==> src/rtl/r4mdc_pkg.sv <==
// Shared definitions for the R4MDC input commutator.
//   WL_DEFAULT : default real/imag component width
//   NLANES     : number of parallel output lanes (radix 4)
//   clog2      : ceiling log2, usable in parameter expressions
//   idx_width  : width of the frame sample index for a given segment depth
package r4mdc_pkg;

  localparam int WL_DEFAULT = 16;
  localparam int NLANES     = 4;

  function automatic int clog2(input int value);
    int r;
    int v;
    r = 0;
    v = value - 1;
    while (v > 0) begin
      r = r + 1;
      v = v >> 1;
    end
    return r;
  endfunction

  // Index spans one whole frame (NLANES*depth samples); never narrower than
  // the 2-bit segment field it carries in its top bits.
  function automatic int idx_width(input int depth);
    int w;
    w = clog2(NLANES * depth);
    return (w < 2) ? 2 : w;
  endfunction

endpackage

==> src/rtl/r4mdc_lane_buf.sv <==
// Segment buffer for one commutator lane: DEPTH entries of packed {re, im}.
// Synchronous write, asynchronous read. Contents are not reset.
//   i_clk   : clock
//   i_we    : write enable
//   i_waddr : write address (sample position within the segment)
//   i_wdata : write data {re, im}
//   i_raddr : read address
//   o_rdata : read data {re, im}
module r4mdc_lane_buf #(
  parameter int WL    = 16,
  parameter int DEPTH = 4,
  parameter int AW    = 2
) (
  input  logic            i_clk,
  input  logic            i_we,
  input  logic [AW-1:0]   i_waddr,
  input  logic [2*WL-1:0] i_wdata,
  input  logic [AW-1:0]   i_raddr,
  output logic [2*WL-1:0] o_rdata
);

  if (DEPTH > 1) begin : g_array
    logic [2*WL-1:0] r_mem [DEPTH];

    always_ff @(posedge i_clk) begin
      if (i_we) r_mem[i_waddr] <= i_wdata;
    end

    assign o_rdata = r_mem[i_raddr];
  end else begin : g_single
    // A one-entry segment needs no addressing at all.
    logic [2*WL-1:0] r_word;
    logic            w_unused_addr;

    always_ff @(posedge i_clk) begin
      if (i_we) r_word <= i_wdata;
    end

    assign o_rdata       = r_word;
    assign w_unused_addr = ^{i_waddr, i_raddr};
  end

endmodule

==> src/rtl/r4mdc_input_commutator.sv <==
// Radix-4 MDC input commutator. Converts one serial complex stream into four
// time-aligned lanes: lane k carries sample k*DEPTH + p of each frame.
// Segments 0..2 are parked in lane buffers; each segment-3 sample releases a
// registered quadruple one clock later.
//   clk, rst            : clock, async active-high reset
//   in_r, in_i          : serial input sample (re, im)
//   in_valid            : sample accepted on this edge
//   flush               : synchronous frame abort (drops the sample on this edge)
//   out0..3_r/_i        : lane outputs, hold value between quadruples
//   out_valid           : aligned quadruple present
//   frame_start         : first quadruple of a frame (p = 0)
//   seg                 : segment of the next sample to be accepted
module r4mdc_input_commutator
  import r4mdc_pkg::*;
#(
  parameter int WL    = WL_DEFAULT,
  parameter int DEPTH = 4
) (
  input  logic          clk,
  input  logic          rst,
  input  logic [WL-1:0] in_r,
  input  logic [WL-1:0] in_i,
  input  logic          in_valid,
  input  logic          flush,
  output logic [WL-1:0] out0_r,
  output logic [WL-1:0] out0_i,
  output logic [WL-1:0] out1_r,
  output logic [WL-1:0] out1_i,
  output logic [WL-1:0] out2_r,
  output logic [WL-1:0] out2_i,
  output logic [WL-1:0] out3_r,
  output logic [WL-1:0] out3_i,
  output logic          out_valid,
  output logic          frame_start,
  output logic [1:0]    seg
);

  localparam int IW = idx_width(DEPTH);
  localparam int AW = (DEPTH > 1) ? clog2(DEPTH) : 1;
  localparam logic [IW-1:0] IDX_LAST = IW'(NLANES * DEPTH - 1);

  logic [IW-1:0]   r_idx;
  logic [1:0]      w_seg;
  logic [AW-1:0]   w_p;
  logic            w_accept;
  logic            w_emit;
  logic [2*WL-1:0] w_rd [NLANES-1];

  logic [WL-1:0]   r_out0_r, r_out0_i, r_out1_r, r_out1_i;
  logic [WL-1:0]   r_out2_r, r_out2_i, r_out3_r, r_out3_i;
  logic            r_out_valid;
  logic            r_frame_start;

  // DEPTH is a power of two, so seg is the top two index bits and p the rest.
  assign w_seg = r_idx[IW-1 -: 2];

  if (DEPTH > 1) begin : g_p
    assign w_p = r_idx[AW-1:0];
  end else begin : g_p1
    assign w_p = '0;
  end

  assign w_accept = in_valid & ~flush;
  assign w_emit   = w_accept & (w_seg == 2'd3);

  for (genvar k = 0; k < NLANES - 1; k++) begin : g_lane
    logic w_we;
    assign w_we = w_accept & (w_seg == 2'(k));

    r4mdc_lane_buf #(
      .WL    (WL),
      .DEPTH (DEPTH),
      .AW    (AW)
    ) u_buf (
      .i_clk   (clk),
      .i_we    (w_we),
      .i_waddr (w_p),
      .i_wdata ({in_r, in_i}),
      .i_raddr (w_p),
      .o_rdata (w_rd[k])
    );
  end

  always_ff @(posedge clk or posedge rst) begin
    if (rst) begin
      r_idx <= '0;
    end else if (flush) begin
      r_idx <= '0;
    end else if (in_valid) begin
      r_idx <= (r_idx == IDX_LAST) ? '0 : r_idx + 1'b1;
    end
  end

  // Data registers load only on a quadruple and otherwise hold.
  always_ff @(posedge clk or posedge rst) begin
    if (rst) begin
      r_out0_r      <= '0;
      r_out0_i      <= '0;
      r_out1_r      <= '0;
      r_out1_i      <= '0;
      r_out2_r      <= '0;
      r_out2_i      <= '0;
      r_out3_r      <= '0;
      r_out3_i      <= '0;
      r_out_valid   <= 1'b0;
      r_frame_start <= 1'b0;
    end else begin
      r_out_valid   <= w_emit;
      r_frame_start <= w_emit & (w_p == '0);
      if (w_emit) begin
        {r_out0_r, r_out0_i} <= w_rd[0];
        {r_out1_r, r_out1_i} <= w_rd[1];
        {r_out2_r, r_out2_i} <= w_rd[2];
        r_out3_r             <= in_r;
        r_out3_i             <= in_i;
      end
    end
  end

  assign out0_r      = r_out0_r;
  assign out0_i      = r_out0_i;
  assign out1_r      = r_out1_r;
  assign out1_i      = r_out1_i;
  assign out2_r      = r_out2_r;
  assign out2_i      = r_out2_i;
  assign out3_r      = r_out3_r;
  assign out3_i      = r_out3_i;
  assign out_valid   = r_out_valid;
  assign frame_start = r_frame_start;
  assign seg         = w_seg;

endmodule
==> config.mk <==
export PLATFORM = ihp-sg13g2
export DESIGN_NAME = r4mdc_input_commutator
export DESIGN_NICKNAME = d
export VERILOG_FILES = /design/src/rtl/r4mdc_pkg.sv /design/src/rtl/r4mdc_lane_buf.sv /design/src/rtl/r4mdc_input_commutator.sv
export SDC_FILE = /design/constraint.sdc
export NUM_CORES = 1
export LEC_CHECK = 0
export BUFFER_PORTS_ARGS = -buffer_cell sg13g2_buf_2
export CAP_MARGIN = 20
export CORE_ASPECT_RATIO = 1.2
export CORE_MARGIN = 25
export CORE_UTILIZATION = 55
export CTS_BUF_LIST = sg13g2_buf_8 sg13g2_buf_16
export DETAILED_ROUTE_END_ITERATION = 8
export GPL_TIMING_DRIVEN = 0
export PLACE_DENSITY = 0.77
export SYNTH_ARGS = -nofsm -noshare
export SYNTH_HDL_FRONTEND = slang
export SYNTH_SLANG_ARGS = --single-unit
==> constraint.sdc <==
create_clock -name clk -period 3 [get_ports clk]
set_input_delay 0.3 -clock clk [delete_from_list [all_inputs] [get_ports clk]]
set_output_delay 0.3 -clock clk [all_outputs]
set_load 0.005 [all_outputs]
-- Yosys cells after proc, flatten, opt, wreduce, memory -nomap -nowiden
Memory sizes are Yosys's and may differ from the RTL's. A register that Yosys moved wholly into a read port is not among the register bits.
Index checks and enable logic that the tools add are counted.
- flip-flop bits (word level): 38
- RAM bits: 384
- input port bits: 36
- output and inout bits: 132
- word-level logic and storage cells: 32
- memories: 3
- memories (name ; words ; bits a word ; rd ports ; clocked after Yosys merged registers in ; wr ports ; RTL line ; text):
    g_lane[0].u_buf.g_array.r_mem ; 4 ; 32 ; 1 ; 1 ; 1 ; r4mdc_lane_buf.sv:23 ; logic [2*WL-1:0] r_mem [DEPTH];
    g_lane[1].u_buf.g_array.r_mem ; 4 ; 32 ; 1 ; 1 ; 1 ; r4mdc_lane_buf.sv:23 ;
    g_lane[2].u_buf.g_array.r_mem ; 4 ; 32 ; 1 ; 1 ; 1 ; r4mdc_lane_buf.sv:23 ;
- $add $sub $neg: 1
- eq/ne operators: 4
- muxes and demuxes: 9
- bitwise logic cells: 7
- reductions and logical operators: 3
- operators by type and width (kind ; number):
    4-bit two-way mux ; 3
    1-bit AND ; 6
    1-bit two-way mux ; 6
    4-bit by 1-bit adder with 4-bit output, second input constant ; 1
    2-bit == test, second input constant ; 2
    4-bit == test, second input constant ; 1
    2-bit zero test ; 2
    2-bit by 1-bit == test with 1-bit output, second input constant ; 1
    2-bit nonzero test ; 1
    1-bit NOT ; 1

-- Longest topological paths before layout
Gate-level depths: netlist (run 1).
- depth after elaboration: 5
- mapped depth: 8

-- By module
From an unflattened synthesis (run 1), not the netlist that was laid out.
- cells, all modules: 1251
- area total of the unflattened synthesis: 40339.6 sq um
- by module, submodules not included (module ; instances ; cells each ; area an instance (sq um)):
    r4mdc_lane_buf (g_lane[1].u_buf ...) ; 2 ; 317 ; 10211.4
    r4mdc_lane_buf (g_lane[0].u_buf) ; 1 ; 317 ; 10196.9
    r4mdc_input_commutator ; 1 ; 300 ; 9719.7

-- Worst setup path after synthesis (run 1)
Ideal clock, no wire load.
- path kind: input -> register
- start: input flush
- end: memory g_lane[2].u_buf.g_array.r_mem[0][10] (netlist name)
- library setup time: 0.118 ns
- data arrival time: 1.052 ns
- path slack: 1.831 ns
- stages: 7
- path buffers: 4
- path through: buf_8 -> nand2b_2 -> buf_8 -> or4_1 -> buf_8 -> buf_16 -> mux2_1
- cells in the longest elaborated chain, start to end: 5
- ends and longest elaborated chain (element ; RTL line ; text):
    start, declared ; r4mdc_input_commutator.sv:24 ; input logic flush,
    1-bit NOT ; r4mdc_input_commutator.sv:63 ; assign w_accept = in_valid & ~flush;
    1-bit AND ; r4mdc_input_commutator.sv:63 ;
    1-bit AND ; r4mdc_input_commutator.sv:68 ; assign w_we = w_accept & (w_seg == 2'(k));
    1-bit two-way mux ; r4mdc_lane_buf.sv:26 ; if (i_we) r_mem[i_waddr] <= i_wdata;
    1-bit two-way mux (not written as such) ; r4mdc_lane_buf.sv:26 ;
    end, declared ; r4mdc_lane_buf.sv:23 ;
No other way between the ends.

-- Worst setup path after layout (run 1)
- start: register r_idx[3]
- end: register r_out3_i[7] (netlist: out3_i[7])
- cells in the longest elaborated chain, start to end: 2
- ends and longest elaborated chain (element ; RTL line ; text):
    start, declared ; r4mdc_input_commutator.sv:42 ; logic [IW-1:0] r_idx;
    start signal, assigned ; r4mdc_input_commutator.sv:90 ; r_idx <= (r_idx == IDX_LAST) ? '0 : r_idx + 1'b1;
    2-bit == test ; r4mdc_input_commutator.sv:64 ; assign w_emit = w_accept & (w_seg == 2'd3);
    1-bit AND ; r4mdc_input_commutator.sv:64 ;
    end signal, assigned ; r4mdc_input_commutator.sv:115 ; r_out3_i <= in_i;
    end, declared ; r4mdc_input_commutator.sv:50 ; logic [WL-1:0] r_out2_r, r_out2_i, r_out3_r, r_out3_i;
No other way between the ends.
A chain may end at the register's enable or synchronous reset.

==> out/metrics.cfg, run 1 <==
[worst_setup_path]
crit_required_ns = 3.20
cp.arrival_ns = 2.20
crit_path_end_kind = register
r2r-end = out3_i[7]$_DFFE_PP0P_
r2r_start = r_idx[3]$_DFFE_PP0P_
cp-start-kind = register
cp_max_fo = 8
cp-endpoint = out3_i[7]$_DFFE_PP0P_
cp-startpoint = r_idx[3]$_DFFE_PP0P_
r2r_slack_ns = 1.01
worstSetupPathType = reg2reg
rr_worst_depth = 10

[finish]
area_delta_synth_final_pct = 22.5
n_antenna_cell = 0
fin_nets = 2079
drive_gt1_frac = 0.160

[pwr]
switching_power_uw = 2870
ir_drop_uv = 5500
power_density_nw_per_um2 = 365
p_seq_frac = 0.566
p_sw_frac = 0.155
power_frac_comb = 0.063
p_leak_uw = 1.95
intPower_uw = 15600
clkPwrFrac = 0.371

[yosys]
syn_avg_cell_area_um2 = 31.4
synth_common_cells = 518 x dfrbpq_1, 512 x mux2_1, 96 x mux4_1
synth_xor_area_frac = 0.00140
synth_most_common_cell = dfrbpq_1
synthFlopType = dfrbpq_1
synthesis.area_um2 = 41400
synthSimpleGateAreaFrac = 0.00858
netlist_instances = 1318
muxShareOfSynthArea = 0.313
synth_comb_area_leader = multiplexers
yosys_warnings = 1
ys_seq_elements = 518
ys_top_cells_by_area = dfrbpq_1 61%, mux2_1 22%, mux4_1 8.8%
synth_top_cell_area_share = 0.613
synth-compound-area-share = 0
yosysUniqueCellTypes = 26
ys_seq_area_frac = 0.613
synth_top_area_cell = dfrbpq_1

[clocking]
cts_hold_buf = 0
root_buffer = buf_16
numCtsBuffers = 82
cts.path.max_buffers = 3
postCtsSetupRepairBufs = 0
cts-htree-levels = 4
cts_tree = done
clock_latency_ns = 0.32
clk_pin_slew_ns = 0.03
cts_resized = 0
clkSinkCount = 518

[global_routing]
grt_max_degree = 17
grt_overflow = 0
grt_pass1_vias = 13900
grtUsageTotal = 0.0981
antenna_found_initial = 0
grt_pass1_wl_um = 116000

[sta]
setup_tns_ns = 0
fin_skew_ns = 0.0116
period_share = 0.665
finalHoldViolations = 0
period_minus_slack_ns = 1.99
fin_ws_ns = 1.01
relSlewSlack = 0.786
worstMarginPinSlew_ns = 0.537
drv_fanout = 1
final-max-slew-violation-count = 0
max_freq_mhz = 502
finalSetupViolCount = 0
rsz0062_at_grt = no

[drt]
drt_first_pass_iters = 4
viasPerCell = 6.03
antenna_left = 0
drt_iter0_markers = 508
wl_per_cell_um = 38.6
route.detailed.drc = 0
routed_wl_um = 79400
vias = 12400

[min_path]
hp-class = in2reg

[run]
cap_violations = 0

[floorplan]
tapCellCount = 0
start_util = 0.555
dieWidth_um = 301
rows = 79
die_y_um = 351
core_um2 = 74700
dieArea_um2 = 105000
pin_count = 168

[status]
violations = fanout limit
outcome = finished with violations

[placement]
pre_cts_slack_ns = 1.05
numPortBuffers = 133
finalWeightedCongestion = 0.520
dp_hpwl_um = 60100

## power by group through the flow
stage | Combinational (uW) | Sequential (uW) | Clock (uW)
floorplan | 921 | 10500 | 0
global placement | 1090 | 10500 | 0
detailed placement | 1160 | 10500 | 0
CTS | 1170 | 10500 | 6880
global route | 1260 | 10500 | 7120
finish | 1180 | 10500 | 6860
## worst min-delay path by stage
stage | endpoint | depth (start not counted) | from
after floorplan | g_lane[0].u_buf.g_array.r_mem[1][21]$_DFFE_PP_ | 1 | g_lane[0].u_buf.g_array.r_mem[1][21]$_DFFE_PP_
after global placement | out2_i[7]$_DFFE_PP0P_ | 1 | out2_i[7]$_DFFE_PP0P_
after detailed placement | out0_i[10]$_DFFE_PP0P_ | 1 | out0_i[10]$_DFFE_PP0P_
after CTS | r_idx[1]$_DFFE_PP0P_ | 2 | flush
after global routing | r_idx[1]$_DFFE_PP0P_ | 2 | flush
final | r_idx[0]$_DFFE_PP0P_ | 2 | flush
## per-stage QoR
step | cells | utilization | area (um2) | hold WS, ns | power (uW)
floorplan | 1701 | - | 44200 | 0.299 | 11400
global placement | 1834 | 0.608 | 45400 | 0.307 | 11600
detailed placement | 1959 | 0.620 | 46300 | 0.308 | 11700
CTS | 2057 | 0.679 | 50700 | 0.0638 | 18500
global route | 2057 | 0.679 | 50700 | 0.0665 | 18900
finish | 2057 | 0.679 | 50700 | 0.103 | 18500
## layer usage
| metal | wire (um) | GRT usage | share of wire | vias up |
|---|---|---|---|---|
| Metal1 | - | - | - | 6400 |
| Metal2 | 43900 | 0.246 | 0.55 | 5884 |
| Metal3 | 34500 | 0.155 | 0.43 | 109 |
| Metal4 | 996 | 0.00122 | 0.013 | 2 |
| Metal5 | 136 | 0 | 0.0017 | - |
## kinds of logic after synthesis
kind of cell	after synthesis
mux	608
flops	518
buf+inv	160
simple gates	27
xor+xnor	4
other cells	1
## state kept, by name (all words and copies together), names as in the netlist
register                    count
frame_start                     1
out_valid                       1
out0_r                         16
out1_i                         16
out3_i                         16
g_lane.u_buf.g_array.r_mem    384
out1_r                         16
out0_i                         16
out2_r                         16
r_idx                           4
out3_r                         16
out2_i                         16
## cell usage in the layout, fill, tap and decap left out, drive strengths merged
cell    netlist  layout
nand2b        3       3
nand3         1       1
xnor2         2       2
mux2        512     512
nor4          5       5
tiehi         1     384
nand4         1       1
nor2          5       5
nor3          5       5
nand2         2       2
buf         158     513
dfrbpq      518     518
xor2          2       2
nand3b        1       1
or2           1       1
mux4         96      96
inv           2       3
or4           3       3
## cell type report
| class | instances | area, um2 |
|---|---|---|
| flip-flops and latches | 518 | 25400 |
| fillers | 3009 | 24000 |
| multi-input cells | 639 | 13400 |
| clock buffers | 97 | 4400 |
| tie cells | 384 | 2790 |
| plain buffers | 158 | 2670 |
| repair buffers | 258 | 2110 |
| inverters | 2 | 16.3 |
| clock inverters | 1 | 7.26 |
## critical path, stage by stage, from the launching register on
cell	delay [ns]
dfrbpq_1	0.24
buf_4	0.13
buf_1	0.22
inv_4	0.09
nor2_2	0.08
buf_8	0.10
buf_8	0.08
buf_1	0.30
buf_16	0.16
buf_1	0.23
mux2_1	0.22
Note: power is estimated with default switching activity, not from simulation.
==> run 2, diff against run 1 <==
==> constraint.sdc (replaced) <==
create_clock -name clk -period 1.9 [get_ports clk]
set_input_delay 0.19 -clock clk [delete_from_list [all_inputs] [get_ports clk]]
set_output_delay 0.19 -clock clk [all_outputs]
set_load 0.005 [all_outputs]
==> run 2 against run 1 <==
Against the previous run:
- the run still ends with fanout limit unresolved
- via count up 0.82%
- worst hold slack worse by 0.034 ns
- final cell count about the same
- routed wire length up 0.39%
- sequential share of layout area about the same
- sequential power up 57%
- setup slack worse by 0.89 ns
- highest routed layer unchanged
==> out/metrics.cfg, run 2 (same netlist as run 1, synthesis figures left out) <==
[global_routing]
grt_pass1_wl_um = 116000
grtUsageTotal = 0.0984
grt_overflow = 0
antenna_found_initial = 0
grt_max_degree = 17
grt_pass1_vias = 14000

[clocking]
cts-htree-levels = 4
postCtsSetupRepairBufs = 0
cts_tree = done
numCtsBuffers = 82
clk_pin_slew_ns = 0.02
cts.path.max_buffers = 3
clkSinkCount = 518
clock_latency_ns = 0.32
root_buffer = buf_16

[sta]
worstMarginPinSlew_ns = 0.553
finalHoldViolations = 0
period_share = 0.938
fin_skew_ns = 0.00664
setup_tns_ns = 0
relSlewSlack = 0.779
max_freq_mhz = 561
drv_fanout = 1
period_minus_slack_ns = 1.78
rsz0062_at_grt = no
final-max-slew-violation-count = 0
finalSetupViolCount = 0
fin_ws_ns = 0.118

[placement]
pre_cts_slack_ns = -0.100
dp_hpwl_um = 60800
finalWeightedCongestion = 0.516
numPortBuffers = 133
postPlaceCellArea_um2 = 46300

[finish]
largest_reg_flops = 384
layout_commonest_cell = dfrbpq_1
n_antenna_cell = 0
multiInputGateArea_um2 = 13400
nFillCells = 3001
final_cell_mix = 518 x dfrbpq_1, 512 x mux2_1, 384 x tiehi
regMostFlops = g_lane.u_buf.g_array.r_mem
area_delta_synth_final_pct = 22.5
regArea_um2 = 25400
final_cell_area_um2 = 50800
fin_nets = 2081
drive_gt1_frac = 0.162

[worst_setup_path]
crit_required_ns = 2.10
cp.arrival_ns = 1.98
r2r_start = r_idx[3]$_DFFE_PP0P_
r2r-end = out3_i[4]$_DFFE_PP0P_
rr_worst_depth = 10
r2r_slack_ns = 0.12
cp-start-kind = register
cp_max_fo = 8
crit_path_end_kind = register
worstSetupPathType = reg2reg

[drt]
drt_iter0_markers = 549
dr_wl_metal3_um = 34600
metal2Wirelength_um = 44100
viasPerCell = 6.07
vias = 12500
route.detailed.drc = 0
wl_per_cell_um = 38.7
routed_wl_um = 79700
drt_first_pass_iters = 4
wl_metal4_um = 1080
antenna_left = 0

[floorplan]
tapCellCount = 0
rows = 79
start_util = 0.555
die_y_um = 351
pin_count = 168
dieWidth_um = 301
core_um2 = 74700
dieArea_um2 = 105000

[min_path]
hp-class = in2reg
hold_path_end = r_idx[0]$_DFFE_PP0P_
hold_depth = 3
worstHoldStart = in_valid

[pwr]
clkPwrFrac = 0.371
p_seq_frac = 0.565
p_leak_uw = 1.95
switching_power_uw = 4570
p_sw_frac = 0.156
ir_drop_uv = 5820
intPower_uw = 24700
power_density_nw_per_um2 = 576
power_frac_comb = 0.064

[run]
cap_violations = 0

[status]
violations = fanout limit
outcome = finished with violations

run 2: cell count changes in the layout (fill, tap and decap cells not counted):
cell and change:
buf_1 -2, buf_2 +3, inv_2 +1, dlygate4sd3_1 +1, inv_1 -1
run 2: worst max-delay path by stage:
| stage | startpoint | endpoint | slack [ns] | cells past startpoint |
|---|---|---|---|---|
| floorplan | rst | frame_start$_DFF_PP0_ | 0.33 | 1 |
| global placement | rst | out1_i[12]$_DFFE_PP0P_ | -0.41 | 2 |
| detailed placement | r_idx[3]$_DFFE_PP0P_ | out3_i[6]$_DFFE_PP0P_ | -0.10 | 10 |
| CTS | r_idx[3]$_DFFE_PP0P_ | out3_i[4]$_DFFE_PP0P_ | 0.02 | 10 |
| global route | r_idx[3]$_DFFE_PP0P_ | out3_i[4]$_DFFE_PP0P_ | 0.05 | 10 |
| finish | r_idx[3]$_DFFE_PP0P_ | out3_i[4]$_DFFE_PP0P_ | 0.12 | 10 |
run 2: per-stage QoR:
step,hold slack (ns),cells,total power [uW],util
6_report,0.0688,2059,29300,0.680
5_1_grt,0.0493,2059,29900,0.680
4_1_cts,0.0345,2059,29300,0.680
3_5_place_dp,0.309,1960,18500,0.620
3_3_place_gp,0.307,1834,18300,0.608
2_1_floorplan,0.299,1701,18000,-
run 2: layout make-up:
class / count / share of cell area
Sequential cell: 518 / 0.500
Clock buffer: 97 / 0.0867
Tie cell: 384 / 0.0549
Buffer: 158 / 0.0525
Multi-Input combinational cell: 639 / 0.263
Timing Repair Buffer: 260 / 0.0422
Clock inverter: 1 / 0.000143
Inverter: 2 / 0.000357
run 2: what timing repair did:
item	in CTS	in global routing
gates resized for setup	1	2
gates cloned	0	0
setup endpoints to repair	8	10
hold buffers	1	0
hold endpoints to repair	4	0
run 2: routing by layer:
| metal | GRT usage | vias up | share of wire |
|---|---|---|---|
| Metal2 | 0.248 | 5960 | 0.55 |
| Metal4 | 0.00155 | 7 | 0.013 |
| Metal5 | 0 | - | 0.00045 |
| Metal3 | 0.154 | 137 | 0.43 |
| Metal1 | - | 6393 | - |
run 2: worst max-delay path, stage by stage (launching register included):
cell and delay (ns):
dfrbpq_1 0.24, buf_4 0.13, buf_1 0.23, inv_4 0.10, nor2_2 0.09, buf_8 0.10, buf_8 0.09, buf_2 0.18
buf_16 0.12, buf_2 0.16, mux2_1 0.20
run 2: power groups by stage:
stage          combinational, uW  sequential [uW]  clock [uW]
6_report                    1870            16500       10800
3_5_place_dp                1840            16700           0
3_3_place_gp                1720            16600           0
2_1_floorplan               1450            16500           0
5_1_grt                     2000            16600       11300
4_1_cts                     1860            16500       10900
